The PDK used here is IHP SG13G2 with a modified .lib file: the timing, capacitance and power values were changed, while the .lef, .gds and wire RC files are unchanged. All results below are for the modified .lib, and differ from what the original PDK gives.

### src/rtl/apb_master_bridge.sv
// Single-transfer command/response to APB master bridge with a per-transfer
// pready timeout; all APB and response outputs come straight from flops.
module apb_master_bridge #(
  parameter int unsigned DATA_WIDTH = 32,
  parameter int unsigned ADDR_WIDTH = 32,
  parameter int unsigned TIMEOUT    = 16
) (
  input  logic                      pclk,
  input  logic                      preset,
  input  logic                      cmd_valid,
  output logic                      cmd_ready,
  input  logic                      cmd_write,
  input  logic [ADDR_WIDTH-1:0]     cmd_addr,
  input  logic [DATA_WIDTH-1:0]     cmd_wdata,
  input  logic [DATA_WIDTH/8-1:0]   cmd_strb,
  output logic                      rsp_valid,
  input  logic                      rsp_ready,
  output logic [DATA_WIDTH-1:0]     rsp_rdata,
  output logic                      rsp_err,
  output logic                      rsp_timeout,
  output logic                      psel,
  output logic                      penable,
  output logic                      pwrite,
  output logic [ADDR_WIDTH-1:0]     paddr,
  output logic [DATA_WIDTH-1:0]     pwdata,
  output logic [DATA_WIDTH/8-1:0]   pstrb,
  input  logic                      pready,
  input  logic                      pslverr,
  input  logic [DATA_WIDTH-1:0]     prdata
);

  localparam int unsigned STRB_W = DATA_WIDTH / 8;
  localparam int unsigned CNT_W  = $clog2(TIMEOUT) + 1;
  localparam logic [CNT_W-1:0] CNT_LAST = CNT_W'(TIMEOUT - 1);
  localparam logic [CNT_W-1:0] CNT_MAX  = '1;

  typedef enum logic [1:0] {IDLE, SETUP, ACCESS, RESP} state_e;

  state_e state_q, state_d;

  logic                  cmd_ready_q, cmd_ready_d;
  logic                  psel_q, psel_d;
  logic                  penable_q, penable_d;
  logic                  pwrite_q, pwrite_d;
  logic [ADDR_WIDTH-1:0] paddr_q, paddr_d;
  logic [DATA_WIDTH-1:0] pwdata_q, pwdata_d;
  logic [STRB_W-1:0]     pstrb_q, pstrb_d;
  logic                  rsp_valid_q, rsp_valid_d;
  logic [DATA_WIDTH-1:0] rsp_rdata_q, rsp_rdata_d;
  logic                  rsp_err_q, rsp_err_d;
  logic                  rsp_timeout_q, rsp_timeout_d;
  logic [CNT_W-1:0]      wait_cnt_q, wait_cnt_d;

  logic cmd_hs;
  logic access_done;
  logic access_tmo;

  assign cmd_hs      = cmd_valid && cmd_ready_q;
  assign access_done = (state_q == ACCESS) && pready;
  // pready wins over a timeout firing in the same cycle
  assign access_tmo  = (state_q == ACCESS) && !pready && (wait_cnt_q == CNT_LAST);

  // State and output registers
  always_ff @(posedge pclk) begin
    if (preset) begin
      state_q       <= IDLE;
      cmd_ready_q   <= 1'b0;
      psel_q        <= 1'b0;
      penable_q     <= 1'b0;
      pwrite_q      <= 1'b0;
      paddr_q       <= '0;
      pwdata_q      <= '0;
      pstrb_q       <= '0;
      rsp_valid_q   <= 1'b0;
      rsp_rdata_q   <= '0;
      rsp_err_q     <= 1'b0;
      rsp_timeout_q <= 1'b0;
      wait_cnt_q    <= '0;
    end else begin
      state_q       <= state_d;
      cmd_ready_q   <= cmd_ready_d;
      psel_q        <= psel_d;
      penable_q     <= penable_d;
      pwrite_q      <= pwrite_d;
      paddr_q       <= paddr_d;
      pwdata_q      <= pwdata_d;
      pstrb_q       <= pstrb_d;
      rsp_valid_q   <= rsp_valid_d;
      rsp_rdata_q   <= rsp_rdata_d;
      rsp_err_q     <= rsp_err_d;
      rsp_timeout_q <= rsp_timeout_d;
      wait_cnt_q    <= wait_cnt_d;
    end
  end

  // Next-state logic
  always_comb begin
    state_d = state_q;
    unique case (state_q)
      IDLE:    if (cmd_hs) state_d = SETUP;
      SETUP:   state_d = ACCESS;
      ACCESS:  if (access_done || access_tmo) state_d = RESP;
      RESP:    if (rsp_ready) state_d = IDLE;
      default: state_d = IDLE;
    endcase
  end

  // Output/datapath next values, decoded from the upcoming state so they land with it
  always_comb begin
    cmd_ready_d   = (state_d == IDLE);
    psel_d        = (state_d == SETUP) || (state_d == ACCESS);
    penable_d     = (state_d == ACCESS);
    rsp_valid_d   = (state_d == RESP);
    pwrite_d      = pwrite_q;
    paddr_d       = paddr_q;
    pwdata_d      = pwdata_q;
    pstrb_d       = pstrb_q;
    rsp_rdata_d   = rsp_rdata_q;
    rsp_err_d     = rsp_err_q;
    rsp_timeout_d = rsp_timeout_q;
    wait_cnt_d    = wait_cnt_q;

    if (cmd_hs) begin
      pwrite_d = cmd_write;
      paddr_d  = cmd_addr;
      pwdata_d = cmd_write ? cmd_wdata : '0;
      pstrb_d  = cmd_write ? cmd_strb : '0;
    end

    if (state_q == SETUP) begin
      wait_cnt_d = '0;
    end else if ((state_q == ACCESS) && !pready && (wait_cnt_q != CNT_MAX)) begin
      wait_cnt_d = wait_cnt_q + CNT_W'(1);
    end

    if (access_done) begin
      rsp_rdata_d   = pwrite_q ? '0 : prdata;
      rsp_err_d     = pslverr;
      rsp_timeout_d = 1'b0;
    end else if (access_tmo) begin
      rsp_rdata_d   = '0;
      rsp_err_d     = 1'b1;
      rsp_timeout_d = 1'b1;
    end
  end

  assign cmd_ready   = cmd_ready_q;
  assign psel        = psel_q;
  assign penable     = penable_q;
  assign pwrite      = pwrite_q;
  assign paddr       = paddr_q;
  assign pwdata      = pwdata_q;
  assign pstrb       = pstrb_q;
  assign rsp_valid   = rsp_valid_q;
  assign rsp_rdata   = rsp_rdata_q;
  assign rsp_err     = rsp_err_q;
  assign rsp_timeout = rsp_timeout_q;

endmodule

### config.mk
export PLATFORM = ihp-sg13g2
export DESIGN_NAME = apb_master_bridge
export DESIGN_NICKNAME = d
export VERILOG_FILES = /design/src/rtl/apb_master_bridge.sv
export SDC_FILE = /design/constraint.sdc
export NUM_CORES = 1
export LEC_CHECK = 0
export BUFFER_PORTS_ARGS = -buffer_cell sg13g2_buf_2
export CORE_ASPECT_RATIO = 0.8
export CORE_MARGIN = 24
export CORE_UTILIZATION = 53
export DETAILED_ROUTE_END_ITERATION = 10
export LIB_FILES = /design/modified/sg13g2_stdcell_typ_1p20V_25C.lib
export PLACE_DENSITY = 0.87
export SYNTH_ARGS = -nofsm -noshare
export SYNTH_HDL_FRONTEND = slang
export SYNTH_SLANG_ARGS = --single-unit
### constraint.sdc
create_clock -name pclk -period 1.6 [get_ports pclk]
set_input_delay 0.08 -clock pclk [delete_from_list [all_inputs] [get_ports pclk]]
set_output_delay 0.08 -clock pclk [all_outputs]
set_load 0.03 [all_outputs]
### ihp-sg13g2_excerpts/config.mk
# Some lines of ihp-sg13g2/config.mk
# The design's config.mk overrides what is set with ?=.
export DONT_USE_CELLS += \
sg13g2_lgcp_1 \
sg13g2_sighold \
sg13g2_slgcp_1 \
sg13g2_dfrbp_2
export IO_PLACER_V ?= Metal2
export IO_PLACER_H ?= Metal3
export MIN_ROUTING_LAYER    ?= Metal2
export MAX_ROUTING_LAYER    ?= Metal5
### ihp-sg13g2_excerpts/tech.lef
# Some lines of ihp-sg13g2/lef/sg13g2_tech.lef
LAYER Metal2
  TYPE ROUTING ;
  DIRECTION VERTICAL ;
  PITCH 0.48 ;
  WIDTH 0.20 ;
END Metal2
LAYER Metal3
  TYPE ROUTING ;
  DIRECTION HORIZONTAL ;
  PITCH 0.42 ;
  WIDTH 0.20 ;
END Metal3
LAYER Metal4
  TYPE ROUTING ;
  DIRECTION VERTICAL ;
  PITCH 0.48 ;
  WIDTH 0.20 ;
END Metal4
LAYER Metal5
  TYPE ROUTING ;
  DIRECTION HORIZONTAL ;
  PITCH 0.42 ;
  WIDTH 0.20 ;
END Metal5
# Some lines of ihp-sg13g2/lef/sg13g2_stdcell.lef
SITE CoreSite
  CLASS CORE ;
  SIZE 0.48 BY 3.78 ;
END CoreSite
### ihp-sg13g2_excerpts/setRC.tcl
# Some lines of ihp-sg13g2/setRC.tcl
# kohm/um and pF/um, for estimates until the routed wires are extracted.
set_layer_rc -layer Metal2 -resistance 2.53519E-03 -capacitance 1.69121E-04
set_layer_rc -layer Metal3 -resistance 1.54329E-03 -capacitance 1.82832E-04
set_layer_rc -layer Metal4 -resistance 6.31424E-04 -capacitance 1.66454E-04
set_layer_rc -layer Metal5 -resistance 6.84051E-04 -capacitance 8.57431E-05
set_wire_rc -signal -resistance 2.07259E-03 -capacitance 1.73072E-04
set_wire_rc -clock -resistance 2.48603E-03 -capacitance 1.44812E-04
### ihp-sg13g2_excerpts/modified/cells.lib
/* modified .lib: these are not the original PDK's values */
/* An excerpt, not the whole library; the values are the modified ones that the flow read. Cells:
   for some kinds of gate, the type with the most total area after synthesis. It also covers part of
   the worst setup path after synthesis. Some of that path's arcs have their delay table, with only
   the index points near the path's slews and loads. Where several tables fit an arc's edges, the
   slowest sets its delay; tables that set no delay on this path are left out. Further tables are
   examples, with their first few index points only. Other cells, attributes and tables are omitted.
   */
/* /design/modified/sg13g2_stdcell_typ_1p20V_25C.lib (modified) */
library (sg13g2_stdcell_typ_1p20V_25C) {
  delay_model : table_lookup;
  capacitive_load_unit (1,pf);
  leakage_power_unit : "1pW";
  time_unit : "1ns";
  voltage_unit : "1V";
  nom_voltage : 1.2;
  power_lut_template (POWER_7x7ds1) {
    variable_1 : input_transition_time;
    variable_2 : total_output_net_capacitance;
  }
  lu_table_template (TIMING_DELAY_7x7ds1) {
    variable_1 : input_net_transition;
    variable_2 : total_output_net_capacitance;
  }
  power_lut_template (passive_POWER_7x1ds1) {
    variable_1 : input_transition_time;
  }
  cell (sg13g2_a21oi_1) {
    area : 9.072;
    cell_leakage_power : 52.6594;
    pin (Y) {
      direction : "output";
      function : "!((A1*A2)+B1)";
      max_capacitance : 0.3;
      timing () {
        related_pin : "A1";
        timing_sense : negative_unate;
        timing_type : combinational;
        cell_rise (TIMING_DELAY_7x7ds1) {
          index_1 ("0.0186, 0.0966, 0.174");
          index_2 ("0.001, 0.0234");
          values ( \
            "0.0436265, 0.166194", \
            "0.0675625, 0.196381", \
            "0.080665, 0.22176" \
          );
        }
      }
      internal_power () {
        related_pin : "B1";
        rise_power (POWER_7x7ds1) {
          index_1 ("0.0186, 0.0966, 0.174");
          index_2 ("0.001, 0.0234, 0.039");
          values ( \
            "0.00125672, 0.00150747, 0.00148434", \
            "0.00122341, 0.00136801, 0.00139492", \
            "0.00130971, 0.00132511, 0.00135845" \
          );
        }
      }
    }
    pin (A1) {
      direction : "input";
      capacitance : 0.00325503;
    }
    pin (A2) {
      direction : "input";
      capacitance : 0.00329345;
    }
    pin (B1) {
      direction : "input";
      capacitance : 0.00310855;
    }
  }
  cell (sg13g2_and4_1) {
    area : 14.5152;
    cell_leakage_power : 62.2827;
    pin (X) {
      direction : "output";
      function : "(A*B*C*D)";
      max_capacitance : 0.3;
      timing () {
        related_pin : "A";
        timing_sense : positive_unate;
        timing_type : combinational;
        cell_rise (TIMING_DELAY_7x7ds1) {
          index_1 ("0.0186, 0.0966");
          index_2 ("0.001, 0.0234, 0.039");
          values ( \
            "0.0967155, 0.167152, 0.205885", \
            "0.122281, 0.193301, 0.231965" \
          );
        }
      }
    }
    pin (A) {
      direction : "input";
      capacitance : 0.00218019;
    }
    pin (B) {
      direction : "input";
      capacitance : 0.00229613;
    }
    pin (C) {
      direction : "input";
      capacitance : 0.00229189;
    }
    pin (D) {
      direction : "input";
      capacitance : 0.00229922;
    }
  }
  cell (sg13g2_buf_1) {
    area : 7.2576;
    cell_leakage_power : 48.5395;
    pin (X) {
      direction : "output";
      function : "A";
      max_capacitance : 0.3;
    }
    pin (A) {
      direction : "input";
      capacitance : 0.00199178;
    }
  }
  cell (sg13g2_buf_8) {
    area : 23.5872;
    pin (X) {
      direction : "output";
      function : "A";
      max_capacitance : 2.4;
      timing () {
        related_pin : "A";
        timing_sense : positive_unate;
        timing_type : combinational;
        cell_rise (TIMING_DELAY_7x7ds1) {
          index_1 ("0.174, 0.3294");
          index_2 ("0.001, 0.1872, 0.312");
          values ( \
            "0.12419, 0.203969, 0.249774", \
            "0.161536, 0.246001, 0.291436" \
          );
        }
      }
    }
    pin (A) {
      direction : "input";
      capacitance : 0.00753789;
    }
  }
  cell (sg13g2_dfrbpq_1) {
    area : 48.9888;
    cell_leakage_power : 367.572;
    pin (Q) {
      direction : "output";
      function : "IQ";
      max_capacitance : 0.3;
      timing () {
        related_pin : "CLK";
        timing_sense : non_unate;
        timing_type : rising_edge;
        cell_fall (TIMING_DELAY_7x7ds1) {
          index_1 ("0.0186, 0.0966");
          index_2 ("0.001, 0.0234");
          values ( \
            "0.117257, 0.15893", \
            "0.145839, 0.187608" \
          );
        }
      }
    }
    pin (CLK) {
      direction : "input";
      capacitance : 0.00268659;
      internal_power () {
        rise_power (passive_POWER_7x1ds1) {
          index_1 ("0.0186, 0.0966");
          values ( \
            "0.00640714, 0.00618309" \
          );
        }
      }
    }
    pin (D) {
      direction : "input";
      capacitance : 0.00137703;
    }
    pin (RESET_B) {
      direction : "input";
      capacitance : 0.00493406;
    }
    ff (IQ,IQN) {
      clear : "RESET_B'";
      clocked_on : "CLK";
      next_state : "D";
    }
  }
  cell (sg13g2_inv_1) {
    area : 5.4432;
    cell_leakage_power : 39.062;
    pin (Y) {
      direction : "output";
      function : "!(A)";
      max_capacitance : 0.3;
      timing () {
        related_pin : "A";
        timing_sense : negative_unate;
        timing_type : combinational;
        cell_rise (TIMING_DELAY_7x7ds1) {
          index_1 ("0.0186, 0.0966");
          index_2 ("0.001, 0.0234");
          values ( \
            "0.01748, 0.0721624", \
            "0.0338584, 0.108272" \
          );
        }
      }
    }
    pin (A) {
      direction : "input";
      capacitance : 0.00289612;
    }
  }
  cell (sg13g2_nand2_1) {
    area : 7.2576;
    cell_leakage_power : 43.0602;
    pin (Y) {
      direction : "output";
      function : "!(A*B)";
      max_capacitance : 0.3;
      timing () {
        related_pin : "B";
        timing_sense : negative_unate;
        timing_type : combinational;
        cell_fall (TIMING_DELAY_7x7ds1) {
          index_1 ("0.0186, 0.0966, 0.174");
          index_2 ("0.001, 0.0234, 0.039");
          values ( \
            "0.0248932, 0.0910043, 0.13622", \
            "0.042383, 0.117193, 0.162965", \
            "0.0525196, 0.139415, 0.187441" \
          );
        }
      }
      internal_power () {
        related_pin : "B";
        rise_power (POWER_7x7ds1) {
          index_1 ("0.0186, 0.0966, 0.174");
          index_2 ("0.001, 0.0234, 0.039");
          values ( \
            "0.00191815, 0.00206323, 0.00203896", \
            "0.00176814, 0.00192937, 0.00193448", \
            "0.00188254, 0.00186873, 0.00190522" \
          );
        }
      }
    }
    pin (A) {
      direction : "input";
      capacitance : 0.00253962;
    }
    pin (B) {
      direction : "input";
      capacitance : 0.00262075;
    }
  }
  cell (sg13g2_nand2b_2) {
    area : 14.5152;
    pin (Y) {
      direction : "output";
      function : "!(!A_N*B)";
      max_capacitance : 0.6;
      timing () {
        related_pin : "A_N";
        timing_sense : positive_unate;
        timing_type : combinational;
        cell_fall (TIMING_DELAY_7x7ds1) {
          index_1 ("0.0186, 0.0966");
          index_2 ("0.001, 0.0468");
          values ( \
            "0.0597917, 0.133645", \
            "0.0868948, 0.160908" \
          );
        }
      }
    }
    pin (A_N) {
      direction : "input";
      capacitance : 0.00193572;
    }
    pin (B) {
      direction : "input";
      capacitance : 0.00494178;
    }
  }
  cell (sg13g2_nor3_1) {
    area : 9.072;
    cell_leakage_power : 60.8538;
    pin (Y) {
      direction : "output";
      function : "!(A+B+C)";
      max_capacitance : 0.3;
    }
    pin (A) {
      direction : "input";
      capacitance : 0.00328197;
    }
    pin (B) {
      direction : "input";
      capacitance : 0.00329426;
    }
    pin (C) {
      direction : "input";
      capacitance : 0.00315965;
    }
  }
  cell (sg13g2_nor4_2) {
    area : 21.7728;
    pin (Y) {
      direction : "output";
      function : "!(A+B+C+D)";
      max_capacitance : 0.6;
      timing () {
        related_pin : "D";
        timing_sense : negative_unate;
        timing_type : combinational;
        cell_rise (TIMING_DELAY_7x7ds1) {
          index_1 ("0.0186, 0.0966");
          index_2 ("0.001, 0.0468");
          values ( \
            "0.0448314, 0.244738", \
            "0.0623068, 0.263182" \
          );
        }
      }
    }
    pin (A) {
      direction : "input";
      capacitance : 0.00627718;
    }
    pin (B) {
      direction : "input";
      capacitance : 0.0062317;
    }
    pin (C) {
      direction : "input";
      capacitance : 0.00618255;
    }
    pin (D) {
      direction : "input";
      capacitance : 0.00603203;
    }
  }
  cell (sg13g2_o21ai_1) {
    area : 9.072;
    cell_leakage_power : 81.0496;
    pin (Y) {
      direction : "output";
      function : "!((A1+A2)*B1)";
      max_capacitance : 0.3;
      timing () {
        related_pin : "B1";
        timing_sense : negative_unate;
        timing_type : combinational;
        when : "(!A1 * A2)";
        cell_rise (TIMING_DELAY_7x7ds1) {
          index_1 ("0.0186, 0.0966");
          index_2 ("0.001, 0.0234");
          values ( \
            "0.01861, 0.0737427", \
            "0.0354943, 0.104552" \
          );
        }
      }
    }
    pin (A1) {
      direction : "input";
      capacitance : 0.00357384;
    }
    pin (A2) {
      direction : "input";
      capacitance : 0.00354104;
    }
    pin (B1) {
      direction : "input";
      capacitance : 0.00340221;
    }
  }
  cell (sg13g2_or2_2) {
    area : 10.8864;
    cell_leakage_power : 114.321;
    pin (X) {
      direction : "output";
      function : "(A+B)";
      max_capacitance : 0.6;
      timing () {
        related_pin : "A";
        timing_sense : positive_unate;
        timing_type : combinational;
        cell_rise (TIMING_DELAY_7x7ds1) {
          index_1 ("0.0186, 0.0966, 0.174");
          index_2 ("0.001, 0.0468");
          values ( \
            "0.0432753, 0.0898216", \
            "0.0702793, 0.117325", \
            "0.0887263, 0.137165" \
          );
        }
      }
    }
    pin (A) {
      direction : "input";
      capacitance : 0.00262802;
    }
    pin (B) {
      direction : "input";
      capacitance : 0.00244348;
    }
  }
  cell (sg13g2_tiehi) {
    area : 7.2576;
    cell_leakage_power : 29.033;
    pin (L_HI) {
      direction : "output";
      function : "1";
    }
  }
}
# results with the modified .lib
After elaboration in Yosys (flattened, before gate mapping)
Cells that the tools add are included.

Logic and storage cells: 46. Memories kept: 0. Input bits: 107. Bits in read-only memories: 0. Register bits: 114. Latch bits: 0. Bits in writable memories: 0.

Magnitude comparators: 0. $mul: 0. Muxes and demuxes: 11. Reductions and logical operators: 13. Shifts and indexed selects: 0. Add/sub/neg operators: 1. Div/mod/pow operators: 0. Bitwise gates (word level): 0. Equality and inequality tests: 8.

Operators with widths (count): $mux 32 (4); $eq 2x2->1 const B (4); $pmux 2 s4 (1); $mux 2 (3); $add 5x1->5 const B (1); $eq 5x4->1 const B (1); $logic_and 1x1->1 (5); $ne 5x5->1 const B (1); $eq 2x1->1 const B (2); $logic_not 2->1 (2); $mux 4 (1); $reduce_or 2->1 (2); $logic_or 1x1->1 (2); $mux 1 (2); $reduce_bool 2->1 (1); $logic_not 1->1 (1).

Depth between registers and ports, before layout
Word-level depth: 8. Depth in mapped cells: 7. Depth with buffers taken out: 4.

Worst setup path before layout
No wires, ideal clock.

Path kind: reg-to-reg. Start point: reg state_q[0]. End point: reg rsp_rdata_q[10] (netlist: rsp_rdata[10]). Setup time: 92 ps. Cell stages (with the launch flop): 7. Buffers on the path: 2. Path slack: 845 ps. Data arrival time: 663 ps. Clock period less this slack: 755 ps. Required time: 1508 ps. Cells stage by stage: dfrbpq_1 -> buf_8 -> nand2b_2 -> nor4_2 -> buf_8 -> nand2_1 -> o21ai_1.

Cells in the longest elaborated chain, start to end: 4. Elaborated cells between the ends (all ways): 6. Classes of those cells: 1 x eq/ne; 1 x mux; 4 x reduce/logical.

Ends and longest elaborated chain: from (decl) (RTL line 39) `state_e state_q, state_d;`; from (signal assigned) (RTL line 80) `state_q <= state_d;`; $eq 2x2->1 * (RTL line 59, 61); $logic_and 1x1->1 (2 in series) (RTL line 61) `assign access_tmo = (state_q == ACCESS) && !pready && (wait_cnt_q == CNT_LAST);`; $reduce_bool 2->1 (no line); to (signal assigned) (RTL line 89) `rsp_rdata_q <= rsp_rdata_d;`; to (decl) (RTL line 49) `logic [DATA_WIDTH-1:0] rsp_rdata_q, rsp_rdata_d;`.

Mark *: on every way between the ends. The rest lies on a longest branch, timed or not. A chain may end at the register's enable or synchronous reset.

Final worst setup path
Start point: reg cmd_ready_q (netlist: cmd_ready). End point: reg pwdata_q[9] (netlist: pwdata[9]).

Cells in the longest elaborated chain, start to end: 1.

Ends and longest elaborated chain: from (decl) (RTL line 41) `logic cmd_ready_q, cmd_ready_d;`; from (signal assigned) (RTL line 81) `cmd_ready_q <= cmd_ready_d;`; $logic_and 1x1->1 (RTL line 58) `assign cmd_hs = cmd_valid && cmd_ready_q;`; to (signal assigned) (RTL line 86) `pwdata_q <= pwdata_d;`; to (decl) (RTL line 46) `logic [DATA_WIDTH-1:0] pwdata_q, pwdata_d;`.

Every way passes these cells.

Cells and area after synthesis, for the excerpt's cell types
Instances and area: dfrbpq_1 (count 114, area of all instances 5584.7 sq um); nand2_1 (count 138, area of all instances 1001.5 sq um); a21oi_1 (count 78, area of all instances 707.6 sq um); o21ai_1 (count 36, area of all instances 326.6 sq um); inv_1 (count 36, area of all instances 196.0 sq um); buf_1 (count 26, area of all instances 188.7 sq um); buf_8 (count 8, area of all instances 188.7 sq um); nor3_1 (count 8, area of all instances 72.6 sq um); and4_1 (count 3, area of all instances 43.5 sq um); nor4_2 (count 1, area of all instances 21.8 sq um); nand2b_2 (count 1, area of all instances 14.5 sq um); or2_2 (count 1, area of all instances 10.9 sq um); tiehi (count 1, area of all instances 7.3 sq um); types not in the excerpt (10) (count 59, area of all instances 540.7 sq um); all cells (count 510, area of all instances 8905.1 sq um).

Slew, load and delay along the worst setup path after synthesis
No wires, ideal clock.

Path kind: reg-to-reg. Clock arrival at the launching flip-flop: 0.0000 ns.

Arc by arc: dfrbpq_1 (arc CLK->Q, edges rise->fall, input transition 0.0000 ns, fanout 1, load 0.0074 pF, cell delay 0.1224 ns, arrival at the output 0.1224 ns); buf_8 (arc A->X, edges fall->fall, input transition 0.0250 ns, fanout 8, load 0.0233 pF, cell delay 0.0776 ns, arrival at the output 0.2000 ns); nand2b_2 (arc A_N->Y, edges fall->fall, input transition 0.0257 ns, fanout 5, load 0.0180 pF, cell delay 0.0896 ns, arrival at the output 0.2896 ns); nor4_2 (arc D->Y, edges fall->rise, input transition 0.0502 ns, fanout 5, load 0.0284 pF, cell delay 0.1719 ns, arrival at the output 0.4615 ns); buf_8 (arc A->X, edges rise->rise, input transition 0.2126 ns, fanout 10, load 0.0272 pF, cell delay 0.1449 ns, arrival at the output 0.6064 ns); nand2_1 (arc B->Y, edges rise->fall, input transition 0.0377 ns, fanout 1, load 0.0033 pF, cell delay 0.0362 ns, arrival at the output 0.6426 ns); o21ai_1 (arc B1->Y, edges fall->rise, input transition 0.0235 ns, fanout 1, load 0.0014 pF, cell delay 0.0206 ns, arrival at the output 0.6632 ns).

Data arrival time: 0.6632 ns. Required time: 1.5078 ns. Path slack: 0.8446 ns.

# results with the modified .lib
==> impl_summary.txt <==
----------------------------------------------------
[Drt]
  Number of nets with antenna violations after detailed routing ... 0
  Number of DRC violations after detailed-routing iteration 0 ... 695
  Per-cell via count in the routed design ... 5.995
  Total Wirelength ... 34070 µm
  Detailed-route via count ... 6127
  Number of optimization iterations in the first detailed-route pass ... 5
  Wire per inst ... 33.33 µm
  Remaining routing DRC violations ... 0

[GRT]
  Global-route wire length before repair ... 49330 µm
  Largest net degree at the start of global routing ... 17
  Residual overflow from global routing ... 0
  Vias in the first global route ... 5990
  Number of antenna violations at the first check in global routing ... 0
  Total global routing track utilization ... 14.47%

[Setup path]
  Worst path cell trace ... and2_1 > buf_1 > nand3_1 > dlygate4sd3_1 > a21oi_1
  Critical Path Sink Type ... flop
  Kind of start point of the critical path ... flop
  Top fanout value on the critical path ... 8
  Worst Path Arrival ... 1.48 ns
  Highest-delay cell along the critical path ... dlygate4sd3_1
  Kind of cell adding the most delay to the critical path ... buffers and inverters
  CP Class ... flop to flop
  Buffer and inverter count on the worst path ... 2
  Worst path max stage delay ... 0.43 ns
  Required time worst endpoint ... 1.87 ns

[Synth]
  Area of the mapped netlist ... 8905 µm²
  Post-synthesis share of cell area spent on and, or, nand and nor gates ... 18.79%
  Dominant combinational cell family by area after synthesis ... simple AND/OR/NAND/NOR gates
  Portion of netlist area occupied by mux cells ... 0%
  Gate count after technology mapping ... 510
  Number of synthesized register bits ... 114
  Post-synthesis xor/xnor area fraction ... 0%
  Sequential area share after synthesis ... 62.71%
  Average cell area after synthesis ... 17.46 µm²
  Count of unique library cells instantiated by Yosys ... 23
  Fraction of the mapped netlist area in compound gates ... 11.61%
  Count of yosys warnings during synthesis ... 1

[Outcome]
  Violated checks ... fanout limit
  Result of the run ... finished, violations left

[STA]
  Pins over their fanout limit ... 1
  Post-route clock skew ... 0.01722 ns
  Worst Tran Pin Value ... 0.2823 ns
  Final Max Slew Viols ... 0
  Total Neg Setup Slack ... 0 ns
  Post-route worst hold slack ... 0.04924 ns
  Max Fclk ... 826.2 MHz
  Worst slew margin relative to its limit ... 88.74%
  Final worst slack ... 0.3896 ns
  Min Clock Period, post-route ... 1.210 ns
  Endpoints failing setup ... 0
  Setup repair after global routing missed its margin ... no
  Hold violation count in the final report ... 0
  Final worst path period share ... 75.65%

[Layout]
  Layout-stage area growth over the synthesis result ... 68.62%
  Utilization after layout ... 91.65%
  Fraction of layout cells with a size suffix above 1 ... 26.22%
  Net count reported at finish ... 1117
  Ant diodes ... 0
  Number of fill cells ... 330

[Floorplan]
  Count of pins on the block boundary ... 214
  # Taps ... 0
  Row count ... 30
  Die Ht ... 163.9 µm
  Core Region ... 16380 µm²
  Initial Util ... 54.35%
  Horizontal extent of the die ... 192.9 µm
  Area of the die ... 31630 µm²

[Power and ir drop]
  Clock share of power ... 55.4%
  Logic gate share of total power ... 9.9%
  Cell Pwr Density ... 454.0 nW/µm²
  Peak ir drop on the vdd network ... 11.01 mV
  Total power ... 0.006817 W
  Switching share of power ... 24.39%
  Power dissipated by switching net loads ... 0.001663 W
  Internal power summed over all cells ... 0.005155 W
  Sequential fraction of design power ... 34.6%
  Cell leakage power ... 138.7 nW

[CTS]
  Number of levels the H-tree was split into ... 5
  Number of buffers created by CTS ... 49
  Post-cts sizing count ... 0
  Post-CTS setup-driven buffer insertion count ... 0
  Root buffer cell ... buf_8
  CTS sink count ... 114
  TritonCTS clock tree ... built
  Later-pin clock latency in the skew report ... 0.38 ns
  Clock-pin transition on the worst setup and hold timing paths ... 0.03 ns
  Longest Clk Path Bufs ... 3

[Placed design]
  Detailed placement HPWL ... 18460 µm
  Post-placement setup slack ... 0.5644 ns
  Port bufs ... 213
  Routability cong. ... 0.5781

[Hold path]
  Classification of the worst-slack hold path ... input pin to flop

[Flow run]
  Maxcap violations ... 0

----------------------------------------------------
[flip-flops by register name, indices dropped and copies added, names as in the netlist]
name	count
state_q	2
rsp_valid	1
pwrite	1
penable	1
paddr	32
cmd_ready	1
wait_cnt_q	5
rsp_err	1
pstrb	4
rsp_timeout	1
rsp_rdata	32
pwdata	32
psel	1
[area by class of cell]
type	count	area (µm²)	area share, %
sequential	114	5585	37.19
clock buffer	49	1504	10.02
tie	114	827.4	5.510
timing repair buffer	373	4121	27.44
inverter	36	196.0	1.305
clock inverter	14	76.20	0.5075
multi-input combinational	322	2707	18.03
[power by group through the flow]
| stage | clock network [W] | registers (W) | logic (W) |
|---|---|---|---|
| after global placement | 0 | 0.00236 | 0.000454 |
| final | 0.00378 | 0.00236 | 0.000677 |
| after detailed placement | 0 | 0.00237 | 0.000467 |
| after floorplan | 0 | 0.00245 | 0.000183 |
| after CTS | 0.00368 | 0.00235 | 0.000616 |
| after global routing | 0.00394 | 0.00237 | 0.000721 |
[placed cells by master, fill, tap and decap left out]
cell type / Yosys / layout
buf_2: 2 / 215
nand2b_2: 1 / 1
and4_1: 3 / 3
nor4_1: 1 / 1
and2_1: 3 / 3
inv_1: 36 / 50
nor2_1: 7 / 7
nor2b_1: 1 / 1
o21ai_1: 36 / 36
nor4_2: 1 / 1
buf_8: 8 / 33
nand4_1: 2 / 2
nand3_1: 38 / 38
buf_1: 26 / 45
nand2b_1: 2 / 2
dlygate4sd3_1: 0 / 112
or2_2: 1 / 1
dfrbpq_1: 114 / 114
nor3_1: 8 / 8
a21oi_1: 78 / 78
nand2_1: 138 / 138
and3_1: 2 / 2
buf_16: 0 / 16
buf_4: 1 / 1
tiehi: 1 / 114
[worst min-delay path, cell delays in order]
cell,delay (ns)
buf_2,0.07
nand2_1,0.10
nand2_1,0.06
a21oi_1,0.05
[cells in the mapped netlist, drive strengths merged]
master	number	area [µm²]
nand3	38	344.7
nor2b	1	9.072
o21ai	36	326.6
nand2b	3	32.66
a21oi	78	707.6
nor2	7	50.80
buf	37	410.1
tiehi	1	7.258
nor3	8	72.58
and2	3	27.22
and4	3	43.55
dfrbpq	114	5585
and3	2	25.40
or2	1	10.89
nand4	2	21.77
nand2	138	1002
inv	36	196.0
nor4	2	32.66
[worst paths after layout]
kind	from	cells past startpoint	endpoint	slack, ns
min reg2reg	pwdata[19]	2	pwdata[19]	0.22
max	cmd_ready	5	pwdata[9]	0.39
max reg2reg	cmd_ready	5	pwdata[9]	0.39
min	cmd_valid	4	pwdata[27]	0.05
[logic make-up (layout without fill, tap and decap cells)]
family / count (synthesis) / after routing
and+or+nand+nor: 208 / 208
AOI/OAI and AO/OA: 114 / 114
DFF: 114 / 114
buffers and inverters: 73 / 472
other: 1 / 114
[routing by layer]
layer   wire [µm]  global-route usage, %  vias to the layer above
Metal1          -                      -                     2659
Metal4       4373                  3.693                        2
Metal2      17430                  39.22                     2940
Metal3      12260                  17.99                      526
Metal5          2                      0                        -
[metrics by stage]
stage / instance area [µm²] / instances
2_1_floorplan: 9725 / 623
3_3_place_gp: 11610 / 847
3_5_place_dp: 11610 / 847
4_1_cts: 15020 / 1022
5_1_grt: 15020 / 1022
6_report: 15020 / 1022
[repair_timing]
item / 4_1_cts / 5_1_grt
hold endpoints to repair: 111 / 0
setup endpoints to repair: 0 / 0
hold buffers: 112 / 0
Power figures use the tool's default switching activity.
